===== config.mk =====
export PLATFORM = ihp-sg13g2
export DESIGN_NAME = audio_dac_tx
export DESIGN_NICKNAME = d
export VERILOG_FILES = /design/src/rtl/audio_pkg.sv /design/src/rtl/audio_pair_fifo.sv /design/src/rtl/audio_dac_tx.sv
export SDC_FILE = /design/constraint.sdc
export NUM_CORES = 1
export LEC_CHECK = 0
export BUFFER_PORTS_ARGS = -buffer_cell sg13g2_buf_2
export CELL_PAD_IN_SITES_DETAIL_PLACEMENT = 1
export CELL_PAD_IN_SITES_GLOBAL_PLACEMENT = 2
export CORE_ASPECT_RATIO = 0.75
export CORE_MARGIN = 20
export CORE_UTILIZATION = 46
export DETAILED_ROUTE_END_ITERATION = 8
export GPL_TIMING_DRIVEN = 0
export HOLD_SLACK_MARGIN = 0.15
export PLACE_DENSITY = 0.8
export SLEW_MARGIN = 10
export SYNTH_ARGS = -nofsm -noshare
export SYNTH_HDL_FRONTEND = slang
export SYNTH_SLANG_ARGS = --single-unit
export TNS_END_PERCENT = 100

===== constraint.sdc =====
create_clock -name clk_clk -period 1.5 [get_ports clk_clk]
set_input_delay 0.075 -clock clk_clk [delete_from_list [all_inputs] [get_ports clk_clk]]
set_output_delay 0.075 -clock clk_clk [all_outputs]
set_load 0.005 [all_outputs]

===== src/rtl/audio_pkg.sv =====
// Shared constants and types for the audio interface blocks.
package audio_pkg;

    localparam int SYNC_STAGES = 2;

    localparam logic [1:0] ST_SYNC  = 2'd0;
    localparam logic [1:0] ST_LEFT  = 2'd1;
    localparam logic [1:0] ST_RIGHT = 2'd2;

    // Widest pair the codec path supports; blocks narrow it per instance.
    typedef struct packed {
        logic [31:0] left;
        logic [31:0] right;
    } audio_pair_t;

endpackage


===== src/rtl/audio_pair_fifo.sv =====
// Synchronous sample-pair FIFO with registered ready and level.
module audio_pair_fifo
    import audio_pkg::*;
#(
    parameter type T     = audio_pair_t,
    parameter int  DEPTH = 4,
    parameter int  LW    = $clog2(DEPTH + 1)
) (
    input  logic          clk,
    input  logic          rst,
    input  logic          push,
    input  T              push_data,
    input  logic          pop,
    output T              pop_data,
    output logic          empty,
    output logic          ready,
    output logic [LW-1:0] level
);

    localparam int AW = $clog2(DEPTH);

    T              mem [DEPTH];
    logic [AW-1:0] wr_ptr;
    logic [AW-1:0] rd_ptr;
    logic [LW-1:0] level_nxt;

    assign empty    = (level == '0);
    assign pop_data = mem[rd_ptr];

    always_comb begin
        level_nxt = level;
        if (push && !pop) begin
            level_nxt = level + 1'b1;
        end else if (pop && !push) begin
            level_nxt = level - 1'b1;
        end
    end

    always_ff @(posedge clk) begin
        if (rst) begin
            wr_ptr <= '0;
            rd_ptr <= '0;
            level  <= '0;
            ready  <= 1'b0;
        end else begin
            if (push) wr_ptr <= wr_ptr + 1'b1;
            if (pop)  rd_ptr <= rd_ptr + 1'b1;
            level <= level_nxt;
            ready <= (level_nxt != LW'(DEPTH));
        end
    end

    always_ff @(posedge clk) begin
        if (push) mem[wr_ptr] <= push_data;
    end

endmodule


===== src/rtl/audio_dac_tx.sv =====
// I2S DAC transmit engine with sample-pair FIFO and sticky underrun.
// Define AUDIO_DAC_HOLD_EN to replay the last pair on underrun.
module audio_dac_tx
    import audio_pkg::*;
#(
    parameter int DATA_WIDTH = 16,
    parameter int FIFO_DEPTH = 4
) (
    input  logic                            clk_clk,
    input  logic                            reset_reset,
    input  logic                            audio_interface_BCLK,
    input  logic                            audio_interface_DACLRCK,
    output logic                            audio_interface_DACDAT,
    input  logic [DATA_WIDTH-1:0]           sample_left,
    input  logic [DATA_WIDTH-1:0]           sample_right,
    input  logic                            sample_valid,
    output logic                            sample_ready,
    output logic [$clog2(FIFO_DEPTH+1)-1:0] fifo_level,
    output logic                            underrun,
    input  logic                            underrun_clear
);

    localparam int LW = $clog2(FIFO_DEPTH + 1);
    localparam int CW = $clog2(DATA_WIDTH + 1);

    typedef struct packed {
        logic [DATA_WIDTH-1:0] left;
        logic [DATA_WIDTH-1:0] right;
    } pair_t;

    logic [SYNC_STAGES-1:0] bclk_sync;
    logic [SYNC_STAGES-1:0] lrck_sync;
    logic                   bclk_hist;
    logic                   lrck_hist;
    logic                   bclk_fall;
    logic                   lrck_fall;
    logic                   lrck_rise;

    // Edge pulses are registered so DACDAT lands 4 clocks after the pin edge.
    always_ff @(posedge clk_clk) begin
        if (reset_reset) begin
            bclk_sync <= '0;
            lrck_sync <= '0;
            bclk_hist <= 1'b0;
            lrck_hist <= 1'b0;
            bclk_fall <= 1'b0;
            lrck_fall <= 1'b0;
            lrck_rise <= 1'b0;
        end else begin
            bclk_sync <= {bclk_sync[SYNC_STAGES-2:0], audio_interface_BCLK};
            lrck_sync <= {lrck_sync[SYNC_STAGES-2:0], audio_interface_DACLRCK};
            bclk_hist <= bclk_sync[SYNC_STAGES-1];
            lrck_hist <= lrck_sync[SYNC_STAGES-1];
            bclk_fall <= bclk_hist & ~bclk_sync[SYNC_STAGES-1];
            lrck_fall <= lrck_hist & ~lrck_sync[SYNC_STAGES-1];
            lrck_rise <= ~lrck_hist & lrck_sync[SYNC_STAGES-1];
        end
    end

    logic                  fifo_empty;
    logic                  fifo_push;
    logic                  fifo_pop;
    logic                  frame_start;
    pair_t                 fifo_in;
    pair_t                 fifo_out;
    logic [1:0]            state;
    logic [CW-1:0]         bit_cnt;
    logic [DATA_WIDTH-1:0] shift;
    logic [DATA_WIDTH-1:0] r_hold;
    logic [DATA_WIDTH-1:0] next_l;
    logic [DATA_WIDTH-1:0] next_r;

    assign fifo_in     = '{left: sample_left, right: sample_right};
    assign fifo_push   = sample_valid && sample_ready;
    assign frame_start = lrck_fall && (state != ST_LEFT);
    assign fifo_pop    = frame_start && !fifo_empty;

    audio_pair_fifo #(
        .T     (pair_t),
        .DEPTH (FIFO_DEPTH),
        .LW    (LW)
    ) u_fifo (
        .clk       (clk_clk),
        .rst       (reset_reset),
        .push      (fifo_push),
        .push_data (fifo_in),
        .pop       (fifo_pop),
        .pop_data  (fifo_out),
        .empty     (fifo_empty),
        .ready     (sample_ready),
        .level     (fifo_level)
    );

`ifdef AUDIO_DAC_HOLD_EN
    logic [DATA_WIDTH-1:0] l_shadow;

    assign next_l = fifo_empty ? l_shadow : fifo_out.left;
    assign next_r = fifo_empty ? r_hold : fifo_out.right;

    always_ff @(posedge clk_clk) begin
        if (reset_reset) begin
            l_shadow <= '0;
        end else if (frame_start) begin
            l_shadow <= next_l;
        end
    end
`else
    assign next_l = fifo_empty ? '0 : fifo_out.left;
    assign next_r = fifo_empty ? '0 : fifo_out.right;
`endif

    always_ff @(posedge clk_clk) begin
        if (reset_reset) begin
            state                  <= ST_SYNC;
            bit_cnt                <= '0;
            shift                  <= '0;
            r_hold                 <= '0;
            audio_interface_DACDAT <= 1'b0;
            underrun               <= 1'b0;
        end else begin
            if (frame_start && fifo_empty) begin
                underrun <= 1'b1;
            end else if (underrun_clear) begin
                underrun <= 1'b0;
            end
            // The BCLK fall that coincides with an LRCK edge is the I2S delay slot.
            if (frame_start) begin
                state   <= ST_LEFT;
                bit_cnt <= '0;
                shift   <= next_l;
                r_hold  <= next_r;
            end else if (lrck_rise && state == ST_LEFT) begin
                state   <= ST_RIGHT;
                bit_cnt <= '0;
                shift   <= r_hold;
            end else if (bclk_fall && state != ST_SYNC) begin
                if (bit_cnt != CW'(DATA_WIDTH)) begin
                    audio_interface_DACDAT <= shift[DATA_WIDTH-1];
                    shift                  <= {shift[DATA_WIDTH-2:0], 1'b0};
                    bit_cnt                <= bit_cnt + 1'b1;
                end else begin
                    audio_interface_DACDAT <= 1'b0;
                end
            end
        end
    end

endmodule


==> results.toml <==
[die]
num_rows = 40
taps = 0
start_util_pct = 47.8
ioPinCount = 44
dieArea_um2 = 49200
core_um2 = 31600
die_height_um = 197
die_x_um = 249

[sta]
relSlewSlack_pct = 87.8
tightest_slew_ns = 0.306
fmax_mhz = 708
hold_viol = 0
finalCriticalPeriod_ns = 1.41
rsz0062_at_grt = "false"
drv_fanout = 1
setup-violations-final = 0
drv_slew = 0
final.period_utilization_pct = 94.2
fin_worst_skew_ns = 0.00477

[power]
leakagePower_nw = 823
pwr_density_cell_nw_per_um2 = 714
peakVddDrop_mv = 8.40

[clock_network]
cts_tree = "done"
root_buffer = "buf_8"
cts_htree_levels = 5
clockBufferDepth = 3
clock-sinks = 188
clkTransAtPathRegs_ns = 0.03
clock_latency_ns = 0.37
cts-buffers-inserted = 49

[critical_path]
worst-path-buf-inv = 3
crit_required_ns = 1.75
worstPathArrival_ns = 1.66
crit_top_cell = "buf_2"
critPathCaptureType = "flop"
cp-start-kind = "flop"
rr_worst_depth = 6
slowest_delay_ns = 0.31
crit_fanout = 8
crit_slowest_cell = "mux4_1"
worst_path_dominant_cell_family = "buffers and inverters"
crit_type = "reg2reg"
crit_chain = "buf_2 > buf_2 > buf_2 > mux4_1 > a221oi_1 > nor3_2"
cp.depth = 6

[global_routing]
grt_pass1_vias = 6060
grt_overflow = 0
grt_pass1_wl_um = 44700
track_usage_pct = 8.03
grt_antenna_before_repair = 0
grt_max_degree = 17

[run_status]
violations = "max-fanout violations"
outcome = "complete, but fails checks"

[min_path]
hold_depth = 3
hold_class = "in2reg"

[synthesis]
synth-seq-area-share_pct = 60.8
yosysUniqueCellTypes = 34
ys_ff_latch = 188
synthCells = 583
synth_ff_type = "dfrbpq_1"
ys_warn_count = 1
postSynthAreaPerCell_um2 = 26.0
netlist_area_um2 = 15100

[route]
drc = 0
ant_nets = 0
vias_per_cell = 5.58
vias = 5258
drtPass1Iterations = 4
drt_iter0_markers = 121
drt-total-wl_um = 28900
wl_per_cell_um = 30.7

[placement]
port_buffers = 43
dp_hpwl_um = 21900
gp_congestion = 0.478
place_area_um2 = 17100

[layout]
stdcell_area_um2 = 19400
fin_util_pct = 61.3
multi_input_area_um2 = 5160
mostFrequentLayoutCells = "dfrbpq_1, tiehi, mux2_1"
antenna_cells = 0
area_delta_synth_final_pct = 28.1
final.fill_count = 1799
seq_area_um2 = 9210
fin_nets = 978
post_route_cells_drive_above_1_share_pct = 16.9

[job]
max-cap-violations = 0
==> per-stage QoR <==
stage          TNS, ns  cells  hold WS (ns)  worst slack, ns  total power [W]
6_report             0    942         0.238           0.0868           0.0138
5_1_grt              0    942         0.212          0.00341           0.0143
3_5_place_dp     -4.19    846         0.231           -0.142          0.00910
4_1_cts              0    940         0.202          0.00783           0.0139
2_1_floorplan        0    770         0.165            0.366          0.00875
3_3_place_gp         0    813         0.229            0.110          0.00901
==> worst register-to-register path, stage by stage (launching register included) <==
cell and delay, ns:
dfrbpq_1 0.17, buf_2 0.12, buf_2 0.18, buf_2 0.28, mux4_1 0.31, a221oi_1 0.16
nor3_2 0.07
==> synthesized netlist by cell type, types with 2 or more instances <==
master      n  share of area (%)
nor2b_1    10               0.60
nor3_2      3               0.32
dfrbpq_1  188                 61
buf_16      2               0.60
or3_1       2               0.17
nor2_2      2               0.14
xor2_1      4               0.38
buf_8       6               0.93
a21oi_1    20                1.2
and2_1      2               0.12
nand2_1     8               0.38
a22oi_1    31                2.2
a221oi_1   17                1.6
o21ai_1     5               0.30
buf_2      24                1.4
mux2_1    130                 16
mux4_1     32                8.1
buf_1      11               0.53
nor3_1      6               0.36
nor2_1     14               0.67
inv_1      41                1.5
xnor2_1     8               0.77
nand3_1     4               0.24
nand2b_1    3               0.18
==> area by class of cell <==
| cell class | count | share of cell area (%) |
|---|---|---|
| Buffer | 44 | 2.84 |
| Timing Repair Buffer | 119 | 6.99 |
| Tie cell | 188 | 7.04 |
| Multi-Input combinational cell | 309 | 26.6 |
| Clock buffer | 49 | 7.76 |
| Sequential cell | 188 | 47.5 |
| Clock inverter | 4 | 0.112 |
| Inverter | 41 | 1.15 |
==> what timing repair did <==
action	in CTS	in global routing
pin swaps	2	3
setup buffers	4	2
resized for setup	11	14
cloned	0	0
hold buffers	37	0
endpoints found under the setup margin	90	52
endpoints found under the hold margin	137	0
==> flip-flops by register name, summed over array words and instances, names as in the netlist, named ones only <==
signal                  flops
u_fifo.mem                128
underrun                    1
bclk_fall                   1
lrck_sync                   2
u_fifo.rd_ptr               2
bit_cnt                     5
audio_interface_DACDAT      1
bclk_sync                   2
lrck_hist                   1
shift                      16
lrck_rise                   1
u_fifo.wr_ptr               2
lrck_fall                   1
u_fifo.ready                1
bclk_hist                   1
u_fifo.level                3
state                       2
r_hold                     16
==> kinds of logic after synthesis <==
logic type / share of synthesized area, %
compound gates: 5.45
simple gates: 3.69
flops: 60.8
mux: 23.8
buf+inv: 5.07
xor+xnor: 1.15
other cells: 0.0479
==> report_power, final <==
part           internal, W  switching, W  total (W)
sequential         0.00782      0.000271    0.00809
combinational     0.000646      0.000381    0.00103
clock              0.00317       0.00155    0.00472
==> per-layer routing <==
layer / global-route usage [%] / routed length [um] / vias to the layer above
Metal2: 19.6 / 15900 / 2414
Metal5: 0 / 0 / -
Metal4: 0 / 80 / 0
Metal1: - / - / 2823
Metal3: 13.2 / 12900 / 21
==> final timing paths <==
kind / start / to / slack, ns
worst max-delay path: flop / shift[0] / 0.09
worst min-delay path: audio_interface_BCLK / bclk_sync[0] / 0.24
worst max register to register: flop / shift[0] / 0.09
worst min register to register: bclk_sync[1] / bclk_fall / 0.24
(Power assumes the default switching activity.)
